`src/rtl/reg_file_arbiter_pkg.sv`:
```
// Shared types and default sizing for the two-port register file arbiter.
package reg_file_arbiter_pkg;
    typedef enum logic {INIT, RUN} state_t;

    localparam int DW_DEF       = 8;
    localparam int AW_DEF       = 2;
    localparam int INIT_VAL_DEF = 0;
endpackage

```
`src/rtl/reg_file_arbiter_rr_arb2.sv`:
```
// Two-way round-robin arbiter; grants only while advance is high.
module rr_arb2 (
    input  logic       clk,
    input  logic       rst,
    input  logic [1:0] req,
    input  logic       advance,
    output logic [1:0] gnt
);
    logic ptr;  // 0 favours requester 0 on contention

    always_comb begin
        gnt = 2'b00;
        if (advance) begin
            if (req == 2'b11) gnt = ptr ? 2'b10 : 2'b01;
            else              gnt = req;
        end
    end

    // After serving one side, hand priority to the other.
    always_ff @(posedge clk or posedge rst) begin
        if (rst)         ptr <= 1'b0;
        else if (|gnt)   ptr <= gnt[0];
    end
endmodule

```
`src/rtl/reg_file_arbiter.sv`:
```
// Clears an external register file after reset, then arbitrates two
// requesters onto its single write port and single read port.
module reg_file_arbiter
    import reg_file_arbiter_pkg::*;
#(
    parameter int            DW       = DW_DEF,
    parameter int            AW       = AW_DEF,
    parameter logic [DW-1:0] INIT_VAL = DW'(INIT_VAL_DEF)
) (
    input  logic          clk,
    input  logic          rst,
    input  logic          req0,
    input  logic          req1,
    input  logic          we0,
    input  logic          we1,
    input  logic [AW-1:0] addr0,
    input  logic [AW-1:0] addr1,
    input  logic [DW-1:0] wdata0,
    input  logic [DW-1:0] wdata1,
    output logic          gnt0,
    output logic          gnt1,
    output logic          rvalid0,
    output logic          rvalid1,
    output logic [DW-1:0] rdata0,
    output logic [DW-1:0] rdata1,
    output logic          init_done,
    output logic          rf_wr_en,
    output logic [AW-1:0] rf_w_addr,
    output logic [DW-1:0] rf_w_data,
    output logic [AW-1:0] rf_r_addr,
    input  logic [DW-1:0] rf_r_data
);
    localparam logic [AW-1:0] LAST = '1;

    state_t        state, state_nxt;
    logic [AW-1:0] cnt;
    logic [1:0]    gnt;
    logic          run;
    logic          rd0, rd1;

    assign run       = (state == RUN);
    assign init_done = run;
    assign gnt0      = gnt[0];
    assign gnt1      = gnt[1];

    rr_arb2 u_arb (
        .clk     (clk),
        .rst     (rst),
        .req     ({req1, req0}),
        .advance (run),
        .gnt     (gnt)
    );

    always_ff @(posedge clk or posedge rst) begin
        if (rst) begin
            state <= INIT;
            cnt   <= '0;
        end else begin
            state <= state_nxt;
            if (state == INIT) cnt <= cnt + 1'b1;
        end
    end

    // rst gates the port outright: state already reads INIT during reset,
    // which would otherwise drive a clear write.
    always_comb begin
        state_nxt = state;
        rf_wr_en  = 1'b0;
        rf_w_addr = '0;
        rf_w_data = '0;
        rf_r_addr = '0;
        rd0       = 1'b0;
        rd1       = 1'b0;
        if (!rst) begin
            if (state == INIT) begin
                rf_wr_en  = 1'b1;
                rf_w_addr = cnt;
                rf_w_data = INIT_VAL;
                if (cnt == LAST) state_nxt = RUN;
            end else if (gnt[0]) begin
                if (we0) begin
                    rf_wr_en  = 1'b1;
                    rf_w_addr = addr0;
                    rf_w_data = wdata0;
                end else begin
                    rf_r_addr = addr0;
                    rd0       = 1'b1;
                end
            end else if (gnt[1]) begin
                if (we1) begin
                    rf_wr_en  = 1'b1;
                    rf_w_addr = addr1;
                    rf_w_data = wdata1;
                end else begin
                    rf_r_addr = addr1;
                    rd1       = 1'b1;
                end
            end
        end
    end

    always_ff @(posedge clk or posedge rst) begin
        if (rst) begin
            rvalid0 <= 1'b0;
            rvalid1 <= 1'b0;
            rdata0  <= '0;
            rdata1  <= '0;
        end else begin
            rvalid0 <= rd0;
            rvalid1 <= rd1;
            if (rd0) rdata0 <= rf_r_data;
            if (rd1) rdata1 <= rf_r_data;
        end
    end
endmodule

```
`config.mk`:
```
export PLATFORM = asap7
export DESIGN_NAME = reg_file_arbiter
export DESIGN_NICKNAME = d
export VERILOG_FILES = /design/src/rtl/reg_file_arbiter_pkg.sv /design/src/rtl/reg_file_arbiter_rr_arb2.sv /design/src/rtl/reg_file_arbiter.sv
export SDC_FILE = /design/constraint.sdc
export NUM_CORES = 1
export LEC_CHECK = 0
export BUFFER_PORTS_ARGS = -buffer_cell BUFx4_ASAP7_75t_R
export CAP_MARGIN = 5
export CELL_PAD_IN_SITES_DETAIL_PLACEMENT = 1
export CELL_PAD_IN_SITES_GLOBAL_PLACEMENT = 1
export CORE_AREA = 2 2 9 9.2
export CORNER = BC
export CTS_CLUSTER_DIAMETER = 30
export DETAILED_ROUTE_END_ITERATION = 10
export DIE_AREA = 0 0 11 11.2
export MAX_ROUTING_LAYER = M5
export PLACE_DENSITY_LB_ADDON = 0.1
export SYNTH_ARGS = -nofsm -noshare
export SYNTH_HDL_FRONTEND = slang
export SYNTH_SLANG_ARGS = --single-unit
```
`constraint.sdc`:
```
# times in ps, capacitances in fF
create_clock -name clk -period 440 [get_ports clk]
set_input_delay 88 -clock clk [delete_from_list [all_inputs] [get_ports clk]]
set_output_delay 88 -clock clk [all_outputs]
set_load 3 [all_outputs]
```
`asap7_excerpts/config.mk`:
```
# From asap7/config.mk (excerpt)
# A value set with ?= is a default, which the design's own settings replace.
export DONT_USE_CELLS          = *x1p*_ASAP7* *xp*_ASAP7*
export DONT_USE_CELLS          += SDF* ICG*
export IO_PLACER_H             ?= M4
export IO_PLACER_V             ?= M5
export MIN_ROUTING_LAYER       ?= M2
export MIN_CLK_ROUTING_LAYER   ?= M4
export MAX_ROUTING_LAYER       ?= M7
```
`asap7_excerpts/tech.lef`:
```
# From asap7/lef/asap7_tech_1x_201209.lef (excerpt)
LAYER M2
  TYPE ROUTING ;
  DIRECTION HORIZONTAL ;
  WIDTH 0.018 ;
  PITCH 0.045 0.036 ;
END M2
LAYER M3
  TYPE ROUTING ;
  DIRECTION VERTICAL ;
  PITCH 0.036 ;
  WIDTH 0.018 ;
END M3
LAYER M4
  TYPE ROUTING ;
  DIRECTION HORIZONTAL ;
  PITCH 0.048 ;
  WIDTH 0.024 ;
END M4
LAYER M5
  TYPE ROUTING ;
  DIRECTION VERTICAL ;
  PITCH 0.048 ;
  WIDTH 0.024 ;
END M5
LAYER M6
  TYPE ROUTING ;
  DIRECTION HORIZONTAL ;
  PITCH 0.064 ;
  WIDTH 0.032 ;
END M6
LAYER M7
  TYPE ROUTING ;
  DIRECTION VERTICAL ;
  PITCH 0.064 ;
  WIDTH 0.032 ;
  TYPE ROUTING ;
  DIRECTION VERTICAL ;
END M7
# From asap7/lef/asap7sc7p5t_28_R_1x_220121a.lef (excerpt)
SITE asap7sc7p5t
  CLASS CORE ;
  SIZE 0.054 BY 0.270 ;
END asap7sc7p5t
```
`asap7_excerpts/setRC.tcl`:
```
# From asap7/setRC.tcl (excerpt)
# Resistance in kohm and capacitance in fF, per um of wire. Final timing uses extracted values instead.
set_layer_rc -layer M2 -resistance 4.62311E-02 -capacitance 1.84542E-01
set_layer_rc -layer M3 -resistance 3.63251E-02 -capacitance 1.53955E-01
set_layer_rc -layer M4 -resistance 2.03083E-02 -capacitance 1.89434E-01
set_layer_rc -layer M5 -resistance 1.93005E-02 -capacitance 1.71593E-01
set_layer_rc -layer M6 -resistance 1.18619E-02 -capacitance 1.76146E-01
set_layer_rc -layer M7 -resistance 1.25311E-02 -capacitance 1.47030E-01
set_wire_rc -signal -resistance 3.23151E-02 -capacitance 1.73323E-01
set_wire_rc -clock -resistance 5.13971E-02 -capacitance 1.44549E-01
```
`asap7_excerpts/cells.lib`:
```
/* An excerpt, not the whole library; the values are those that the flow read. It holds, for a
   selection of cell families, the type with the most total area after synthesis of run 1. Some
   cells of the worst setup path after layout of run 1 are included. Delay tables are given for some
   arcs of that path, cut to the rows and columns near its slews and loads. Where several tables fit
   an arc's edges, the slowest sets its delay; tables that set no delay on this path are left out.
   Units and nominal conditions, the same in each file, are given once. Everything else is left out.
   */
/* asap7/lib/NLDM/asap7sc7p5t_AO_RVT_FF_nldm_211120.lib.gz */
library (asap7sc7p5t_AO_RVT_FF_nldm_211120) {
  delay_model : table_lookup;
  capacitive_load_unit (1,ff);
  leakage_power_unit : "1pW";
  time_unit : "1ps";
  voltage_unit : "1V";
  input_threshold_pct_fall : 50;
  input_threshold_pct_rise : 50;
  nom_temperature : 0;
  nom_voltage : 0.77;
  output_threshold_pct_fall : 50;
  output_threshold_pct_rise : 50;
  slew_lower_threshold_pct_fall : 10;
  slew_lower_threshold_pct_rise : 10;
  slew_upper_threshold_pct_fall : 90;
  slew_upper_threshold_pct_rise : 90;
  operating_conditions (PVT_0P77V_0C) {
    process : 1;
    temperature : 0;
    voltage : 0.77;
  }
  lu_table_template (delay_template_7x7_x1) {
    variable_1 : input_net_transition;
    variable_2 : total_output_net_capacitance;
  }
  cell (AO21x1_ASAP7_75t_R) {
    area : 0.08748;
    leakage_power () {
      value : 82.0151;
    }
    pin (Y) {
      direction : output;
      function : "(A1 * A2) + (B)";
    }
    pin (A1) {
      direction : input;
      capacitance : 0.620008;
    }
    pin (A2) {
      direction : input;
      capacitance : 0.634173;
    }
    pin (B) {
      direction : input;
      capacitance : 0.634463;
    }
  }
  cell (AO32x1_ASAP7_75t_R) {
    area : 0.11664;
    pin (Y) {
      direction : output;
      function : "(A1 * A2 * A3) + (B1 * B2)";
      timing () {
        related_pin : "A3";
        timing_sense : positive_unate;
        timing_type : combinational;
        when : "(A1 * A2 * B1 * !B2)";
        cell_fall (delay_template_7x7_x1) {
          index_1 ("40, 80, 160");
          index_2 ("0.72, 1.44");
          values ( \
            "29.5732, 32.0633", \
            "36.1742, 38.8419", \
            "46.1732, 49.0263" \
          );
        }
      }
    }
    pin (A1) {
      direction : input;
      capacitance : 0.555933;
    }
    pin (A2) {
      direction : input;
      capacitance : 0.469737;
    }
    pin (A3) {
      direction : input;
      capacitance : 0.517448;
    }
    pin (B1) {
      direction : input;
      capacitance : 0.485909;
    }
    pin (B2) {
      direction : input;
      capacitance : 0.443089;
    }
  }
}
/* asap7/lib/NLDM/asap7sc7p5t_INVBUF_RVT_FF_nldm_220122.lib.gz */
library (asap7sc7p5t_INVBUF_RVT_FF_nldm_211120) {
  lu_table_template (delay_template_7x7_x1) {
    variable_1 : input_net_transition;
    variable_2 : total_output_net_capacitance;
  }
  cell (BUFx4_ASAP7_75t_R) {
    area : 0.10206;
    pin (Y) {
      direction : output;
      function : "A";
      timing () {
        related_pin : "A";
        timing_sense : positive_unate;
        timing_type : combinational;
        cell_fall (delay_template_7x7_x1) {
          index_1 ("5, 10, 20");
          index_2 ("2.88, 5.76");
          values ( \
            "18.9473, 21.5124", \
            "20.4529, 23.065", \
            "23.9217, 26.5185" \
          );
        }
      }
    }
    pin (A) {
      direction : input;
      capacitance : 0.581966;
    }
  }
  cell (INVx6_ASAP7_75t_R) {
    area : 0.11664;
    pin (Y) {
      direction : output;
      function : "!A";
      timing () {
        related_pin : "A";
        timing_sense : negative_unate;
        timing_type : combinational;
        cell_fall (delay_template_7x7_x1) {
          index_1 ("40, 80, 160");
          index_2 ("5.76, 11.52, 23.04");
          values ( \
            "10.4255, 14.952, 21.8546", \
            "12.9599, 18.9904, 28.2616", \
            "15.8045, 23.828, 36.2248" \
          );
        }
      }
    }
    pin (A) {
      direction : input;
      capacitance : 3.86653;
    }
  }
}
/* asap7/lib/NLDM/asap7sc7p5t_OA_RVT_FF_nldm_211120.lib.gz */
library (asap7sc7p5t_OA_RVT_FF_nldm_211120) {
  lu_table_template (delay_template_7x7_x1) {
    variable_1 : input_net_transition;
    variable_2 : total_output_net_capacitance;
  }
  cell (OA211x2_ASAP7_75t_R) {
    area : 0.11664;
    pin (Y) {
      direction : output;
      function : "(A1 * B * C) + (A2 * B * C)";
      timing () {
        related_pin : "B";
        timing_sense : positive_unate;
        timing_type : combinational;
        when : "(A1 * A2 * C)";
        cell_fall (delay_template_7x7_x1) {
          index_1 ("10, 20");
          index_2 ("11.52, 23.04");
          values ( \
            "42.2793, 56.2518", \
            "45.4664, 59.4371" \
          );
        }
      }
    }
    pin (A1) {
      direction : input;
      capacitance : 0.541166;
    }
    pin (A2) {
      direction : input;
      capacitance : 0.570419;
    }
    pin (B) {
      direction : input;
      capacitance : 0.437017;
    }
    pin (C) {
      direction : input;
      capacitance : 0.447261;
    }
  }
  cell (OA21x2_ASAP7_75t_R) {
    area : 0.10206;
    leakage_power () {
      value : 118.393;
    }
    pin (Y) {
      direction : output;
      function : "(A1 * B) + (A2 * B)";
    }
    pin (A1) {
      direction : input;
      capacitance : 0.618357;
    }
    pin (A2) {
      direction : input;
      capacitance : 0.64849;
    }
    pin (B) {
      direction : input;
      capacitance : 0.636321;
    }
  }
}
/* asap7/lib/NLDM/asap7sc7p5t_SIMPLE_RVT_FF_nldm_211120.lib.gz */
library (asap7sc7p5t_SIMPLE_RVT_FF_nldm_250407) {
  lu_table_template (delay_template_7x7) {
    variable_1 : input_net_transition;
    variable_2 : total_output_net_capacitance;
  }
  cell (AND2x4_ASAP7_75t_R) {
    area : 0.1458;
    pin (Y) {
      direction : output;
      function : "(A * B)";
      timing () {
        related_pin : "B";
        timing_sense : positive_unate;
        timing_type : combinational;
        cell_fall (delay_template_7x7) {
          index_1 ("10, 20");
          index_2 ("2.88, 5.76");
          values ( \
            "15.0591, 17.2763", \
            "18.1853, 20.4022" \
          );
        }
      }
    }
    pin (A) {
      direction : input;
      capacitance : 1.12829;
    }
    pin (B) {
      direction : input;
      capacitance : 1.0873;
    }
  }
  cell (OR2x4_ASAP7_75t_R) {
    area : 0.11664;
    cell_leakage_power : 186.382;
    leakage_power () {
      value : 186.382;
    }
    pin (Y) {
      direction : output;
      function : "(A) + (B)";
    }
    pin (A) {
      direction : input;
      capacitance : 0.573016;
    }
    pin (B) {
      direction : input;
      capacitance : 0.571923;
    }
  }
}
/* asap7/lib/NLDM/asap7sc7p5t_SEQ_RVT_FF_nldm_220123.lib */
library (asap7sc7p5t_SEQ_RVT_FF_nldm_220123) {
  lu_table_template (delay_template_7x7) {
    variable_1 : input_net_transition;
    variable_2 : total_output_net_capacitance;
  }
  cell (DFFASRHQNx1_ASAP7_75t_R) {
    area : 0.37908;
    leakage_power () {
      value : 190.671;
    }
    pin (QN) {
      direction : output;
      function : "IQN";
      timing () {
        related_pin : "CLK";
        timing_sense : non_unate;
        timing_type : rising_edge;
        cell_rise (delay_template_7x7) {
          index_1 ("20, 40, 80");
          index_2 ("11.52, 23.04");
          values ( \
            "76.7139, 107.432", \
            "80.6348, 111.372", \
            "85.7843, 116.456" \
          );
        }
      }
    }
    pin (CLK) {
      direction : input;
      capacitance : 0.503152;
    }
    pin (D) {
      direction : input;
      capacitance : 0.623429;
    }
    pin (RESETN) {
      direction : input;
      capacitance : 0.802909;
    }
    pin (SETN) {
      direction : input;
      capacitance : 1.16446;
    }
    ff (IQN,IQNN) {
      clear : "!SETN";
      clocked_on : "CLK";
      next_state : "!D";
      preset : "!RESETN";
    }
  }
}
```
# The excerpt's cells in the synthesized netlist of run 1
[synth_cells_by_type]
columns = ["cell", "n", "area_um2"]
rows = [
  ["DFFASRHQNx1", 22, 8.340],
  ["OA21x2", 17, 1.735],
  ["AO21x1", 12, 1.050],
  ["AO32x1", 9, 1.050],
  ["OR2x4", 8, 0.933],
  ["AND2x4", 3, 0.437],
  ["OA211x2", 3, 0.350],
  ["INVx6", 1, 0.117],
  ["other types (17)", 55, 4.447],
  ["total", 130, 18.458],
]

# Slew, load and delay along the final worst setup path of run 1
# Loads are pin plus wire capacitance. Wire resistance can move a delay away from a plain table lookup.
[layout_launch]
path_type = "reg2out"
launch_clk_at_ps = 36.4
[layout_arcs]
columns = ["cell", "pins", "edges", "input_wire_delay_ps", "input_slew_ps", "fanout", "load_fF", "arc_delay_ps"]
rows = [
  ["DFFASRHQNx1", "CLK -> QN", "rise -> rise", 0.0, 31.2, 9, 11.93, 79.1],
  ["INVx6", "A -> Y", "rise -> fall", 2.0, 81.6, 7, 5.97, 13.0],
  ["OA211x2", "B -> Y", "fall -> fall", 0.6, 19.3, 23, 17.57, 51.2],
  ["AO32x1", "A3 -> Y", "fall -> fall", 3.1, 54.6, 1, 1.34, 34.1],
  ["AND2x4", "B -> Y", "fall -> fall", 0.1, 12.3, 1, 0.77, 14.2],
  ["BUFx4", "A -> Y", "fall -> fall", 0.1, 7.2, 1, 3.21, 19.8],
]
[layout_path_end]
arrival_ps = 254.1
required_time_ps = 352.0
setup_slack_ps = 97.9

==> results.cfg, run 1 <==
[status]
outcome = complete, no violations

[routing]
ant_nets = 0
m4WireLength_um = 100
drt_iter0_drc = 24
totalWireLength_um = 538
vias_per_cell = 5.55
wl_m2_um = 179
dr_wl_m3_um = 227
dr_total_vias = 1475
firstDrtPassIters = 3
wire_per_inst_um = 2.02
drcViolationCount = 0

[synth]
ys_seq_elements = 22
yosysSeqAreaShare_pct = 45.2
netlist_top_cells_area = DFFASRHQNx1 (45%), OA21x2 (9.4%), AO21x1 (5.7%), AO32x1 (5.7%), OR2x4 (5.1%)
yosys_warnings = 1
synthArstFlopShare_pct = 100
yosysMostFrequentCell = DFFASRHQNx1
synth_cell_type_count = 25
synth_largest_area_cell = DFFASRHQNx1
synth_top_area_share_pct = 45.2
ys.flop_type = DFFASRHQNx1
synthCells = 130
avgSynthCellArea_um2 = 0.142
synthesis.area_um2 = 18.5
synthTopCellsByCount = DFFASRHQNx1 (22), INVx1 (21), OA21x2 (17)

[sta]
setup_viol = 0
worstMarginPinSlew_ps = 96.3
post-route-min-period_ps = 342
slew_viol_final = 0
rsz0062_at_grt = false
tns_ps = 0
fin_crit_sh_pct = 77.8
finalHoldViolations = 0
fin_worst_skew_ps = 4.11
timing.final.ws_setup_ps = 97.9
slew_headroom_pct = 69.9
fmax_ghz = 2.92

[power_and_ir_drop]
switchingPower_uw = 75.3
leakagePower_uw = 0.0157
ir_drop_mv = 1.55
seqPwrFrac_pct = 38.4
p_comb_share_pct = 45.8
swShare_pct = 33.4
internal-power_uw = 150
pwr-share-clk_pct = 15.8
power.density_nw_per_um2 = 8330

[critical_path]
critPathTopFamily = compound AO/OA/AOI/OAI gates
path_buf_inv = 2
max_stage_delay_ps = 79
crit_fanout = 23
critPathCaptureType = output port
reg2regPathDepth = 4
r2r_setup_slack_ps = 213
path_cells = INVx6 -> OA211x2 -> AO32x1 -> AND2x4 -> BUFx4
arrival_ps = 254
cp-start-kind = flip-flop
required_ps = 352
setup.worst_path.class = flip-flop to output port
timing.rr.start = init_done$_DFFE_PP0N_
rr_endpoint = rdata0[4]$_DFFE_PP0P_
cpMaxStageDelayCell = DFFASRHQNx1

[floorplan]
die_h_um = 11.2
die_w_um = 11
coreArea_um2 = 48.5
dieArea_um2 = 123
start_util_pct = 38.0
rows = 26
ios = 68

[global_routing]
grt.overflow.total = 0
grtUsagem3_pct = 9.86
grt_pass1_vias = 1540
grtUsagem2_pct = 9.43
use_m4_pct = 5.55
grt_usage_pct = 7.02
grt_max_degree = 24
grt_pass1_wl_um = 833
top_usage_layer = M3

[cts]
cts_max_path_buffers = 2
clock_latency_ps = 36
cts_setup_buffers = 0
ctsHoldBuffers = 0
cts-resized-gates = 0
numCtsBuffers = 3
clk_pin_slew_ps = 31
cts_tree = done
htree_levels = 1
root_buffer = BUFx2
cts.sinks = 22

[worst_hold_path]
hold_class = flip-flop to flip-flop
hold_depth = 2
hp-start = rdata1[7]$_DFFE_PP0P_
holdPathEnd = rdata1[7]$_DFFE_PP0P_

[final_layout]
areaGrowthSynthToFinish_pct = 46.3
final.fill_count = 373
layout.nets = 249
drive_gt1_share_pct = 53.3
antenna-diode-count = 0

[place]
place.port_buffers = 67
place_ws_ps = 112
gp_congestion = 0.618
dp_hpwl_um = 458

[flow_run]
maxCapViolCount = 0
==> layout make-up <==
cell class                 count  area, µm²  share of cell area (%)
sequential                    22       8.34                    30.9
clock inverter                 1     0.0729                   0.270
clock buffer                   3      0.219                   0.810
timing repair buffer          68       6.93                    25.6
tie                           22      0.962                    3.56
multi-input combinational     75       7.83                    29.0
inverter                      23       1.14                    4.21
tap                           52       1.52                    5.62
==> registers in the layout (all words and copies together) (netlist names) <==
name       count
init_done      1
rvalid1        1
cnt            2
rdata1         8
rvalid0        1
u_arb.ptr      1
rdata0         8
==> power by group through the flow <==
stage	clock (µW)	combinational, µW	sequential [µW]
after global routing	37.4	108	87.1
final	35.5	103	86.5
after floorplan	0	62.1	87.8
after CTS	35.6	105	86.6
after detailed placement	0	105	88.5
after global placement	0	104	88.2
==> routing by layer <==
metal | share of wire [%] | vias to the layer above
M3 | 42 | 103
M6 | 0 | 0
M1 | - | 577
M7 | 0 | -
M4 | 19 | 26
M2 | 33 | 769
M5 | 5.6 | 0
==> tightest hold or removal path: cells and delay by family (launching register included) <==
family | cells | cell delay, ps
AO/OA/AOI/OAI | 1 | 17
buffers and inverters | 1 | 8
flip-flops | 1 | 41
==> kinds of logic after synthesis <==
| kind of cell | Yosys count | share of synthesized area, % |
|---|---|---|
| other cells | 1 | 0.237 |
| compound gates | 43 | 24.0 |
| flops | 22 | 45.2 |
| simple gates | 30 | 16.7 |
| buf+inv | 32 | 12.2 |
| xor+xnor | 2 | 1.74 |
==> how the worst max path moves through the flow <==
stage	startpoint	endpoint	slack, ps	depth (start not counted)
final	init_done$_DFFE_PP0N_	rf_w_data[4]	98	5
after CTS	init_done$_DFFE_PP0N_	rf_w_data[4]	99	5
after global routing	init_done$_DFFE_PP0N_	rf_w_data[4]	91	5
after global placement	req0	rf_r_addr[0]	114	6
after floorplan	req0	rf_r_addr[0]	157	6
after detailed placement	req0	rf_r_addr[0]	112	6
==> per-stage QoR <==
step	hold WS (ps)	util, %	area (µm²)	std cells	power (µW)
floorplan	49.6	-	19.4	151	150
global route	52.6	55.6	27.0	266	232
global placement	49.7	55.0	26.7	262	192
detailed placement	49.7	55.0	26.7	262	193
CTS	50.7	55.6	27.0	266	227
finish	50.6	55.6	27.0	266	225
==> cell usage in the layout (no fill, tap or decap) <==
cell type,n
BUFx2,3
AO32x2,1
AND3x1,3
XNOR2x2,2
NAND2x1,5
TIEHIx1,22
INVx6,1
OR3x1,1
INVx1,21
NOR2x1,2
OR5x1,1
INVx3,1
AO21x1,12
INVx5,1
OR2x4,8
DFFASRHQNx1,22
BUFx3,1
AO32x1,9
OA211x2,3
AND2x2,6
OA21x2,17
BUFx4,67
AOI21x1,1
AND2x4,3
AND4x1,1
Power figures use the tool's default switching activity.
==> run 2: changes to the inputs <==
--- a/config.mk
+++ b/config.mk
@@ -9,11 +9,11 @@
 export CAP_MARGIN = 5
 export CELL_PAD_IN_SITES_DETAIL_PLACEMENT = 1
 export CELL_PAD_IN_SITES_GLOBAL_PLACEMENT = 1
-export CORE_AREA = 2 2 9 9.2
+export CORE_AREA = 2 2 9.3 9.5
 export CORNER = BC
 export CTS_CLUSTER_DIAMETER = 30
 export DETAILED_ROUTE_END_ITERATION = 10
-export DIE_AREA = 0 0 11 11.2
+export DIE_AREA = 0 0 11.3 11.5
 export MAX_ROUTING_LAYER = M5
 export PLACE_DENSITY_LB_ADDON = 0.1
 export SYNTH_ARGS = -nofsm -noshare
==> constraint.sdc (replaced) <==
# times in ps, capacitances in fF
create_clock -name clk -period 340 [get_ports clk]
set_input_delay 68 -clock clk [delete_from_list [all_inputs] [get_ports clk]]
set_output_delay 68 -clock clk [all_outputs]
set_load 3 [all_outputs]
==> run 2 against run 1 <==
Compared with the run above: combinational power increased by 29%; count of clock-buffer cells in the layout increased by 1; critical path depth stayed put; flip-flop and latch count did not move; global-route usage fell by 0.24 points; non-clock buffer count unchanged; critical endpoint is now rf_w_data[5]; largest cell class unchanged; highest routed layer unchanged.
==> results.cfg, run 2 (same netlist as run 1, synthesis figures left out) <==
[sta]
tns_ps = 0
fin_worst_skew_ps = 3.57
fin_crit_sh_pct = 94.2
fmax_ghz = 3.12
slew_viol_final = 0
post-route-min-period_ps = 320
rsz0062_at_grt = false
setup_viol = 0
finalHoldViolations = 0
worstMarginPinSlew_ps = 106
slew_headroom_pct = 66.9

[place]
gp_congestion = 0.607
dp_hpwl_um = 465
place.port_buffers = 67
dpl-instance-area_um2 = 26.8

[cts]
cts_setup_buffers = 0
cts_tree = done
cts.sinks = 22
numCtsBuffers = 3
htree_levels = 1
clock_latency_ps = 35
clk_pin_slew_ps = 28
cts-resized-gates = 0
ctsHoldBuffers = 0
cts_max_path_buffers = 2
root_buffer = BUFx2

[global_routing]
grtUsagem2_pct = 8.72
top_usage_layer = M3
grt_max_degree = 24
grtUsagem3_pct = 9.92
grt_usage_pct = 6.78
grt_pass1_wl_um = 839
grt.overflow.total = 0
use_m4_pct = 4.61
grt_pass1_vias = 1610

[routing]
vias_per_cell = 5.66
drcViolationCount = 0
totalWireLength_um = 549
ant_nets = 0
dr_total_vias = 1518
firstDrtPassIters = 3
wire_per_inst_um = 2.05
drt_iter0_drc = 28

[critical_path]
setup.worst_path.class = flip-flop to output port
cp-start-kind = flip-flop
arrival_ps = 252
required_ps = 272
critPathCaptureType = output port
crit_fanout = 23
reg2regPathDepth = 4

[floorplan]
die_h_um = 11.5
ios = 68
start_util_pct = 35.0
die_w_um = 11.3
dieArea_um2 = 130
coreArea_um2 = 52.8
rows = 27

[power_and_ir_drop]
power.density_nw_per_um2 = 11000
leakagePower_uw = 0.0158
ir_drop_mv = 2.22

[final_layout]
antenna-diode-count = 0
areaGrowthSynthToFinish_pct = 47.2
reg.largest.list = rdata0 x8, rdata1 x8, cnt x2
final_common_cell = BUFx4
finalInstanceArea_um2 = 27.2
most-common-layout-cells = BUFx4 (67), DFFASRHQNx1 (22), TIEHIx1 (22)
layout.nets = 249
drive_gt1_share_pct = 53.3

[worst_hold_path]
hold_class = input pin to flip-flop
hold_depth = 2

[status]
outcome = complete, no violations

[flow_run]
maxCapViolCount = 0
-- run 2: cell types whose count changed in the layout (fill, tap and decap cells not counted), sizes merged --
| cell | delta |
|---|---|
| BUF | +1 |
| INV | -1 |
-- run 2: metal layers --
layer  wire (µm)  vias to the layer above  share of wire, %
M3           250                      113                46
M6             0                        0                 0
M1             -                      577                 -
M5            39                        0               7.1
M7             0                        -                 0
M4            83                       33                15
M2           175                      795                32
-- run 2: power breakdown --
part,total [µW],switching [µW],internal (µW)
logic,133,59.0,74.4
registers,112,6.07,106
clock network,54.6,29.4,25.3
-- run 2: worst paths after layout --
path | start | end | slack [ps]
min | rf_r_data[5] | rdata0[5]$_DFFE_PP0P_ | 50
max | init_done$_DFFE_PP0N_ | rf_w_data[5] | 20
max in group asynchronous | rst | rdata1[2]$_DFFE_PP0P_ | 216
max reg2reg | init_done$_DFFE_PP0N_ | rdata0[7]$_DFFE_PP0P_ | 110
min reg2reg | rdata1[4]$_DFFE_PP0P_ | rdata1[4]$_DFFE_PP0P_ | 51
min in group asynchronous | rst | rdata1[1]$_DFFE_PP0P_ | 61
-- run 2: final cells by class --
class,instances,area [µm²]
Fill cell,394,25.6
Sequential cell,22,8.34
Multi-Input combinational cell,75,7.83
Timing Repair Buffer,68,6.93
Tap cell,54,1.57
Inverter,23,1.14
Tie cell,22,0.962
Clock buffer,4,0.394
-- run 2: critical path, stage by stage, from the launching register on --
cell and delay (ps):
DFFASRHQNx1 79, INVx6 13, OA211x2 50, AO32x1 34, AND2x4 14, BUFx4 20
-- run 2: through the flow --
stage               setup slack (ps)  util, %  instances  hold slack [ps]  power (µW)
global route                    9.90     51.5        268             47.5         312
global placement                52.9     50.7        264             49.5         248
floorplan                       97.3        -        151             49.6         194
detailed placement              50.5     50.7        264             49.7         250
CTS                             20.5     51.5        268             49.3         303
finish                          19.7     51.5        268             49.8         300
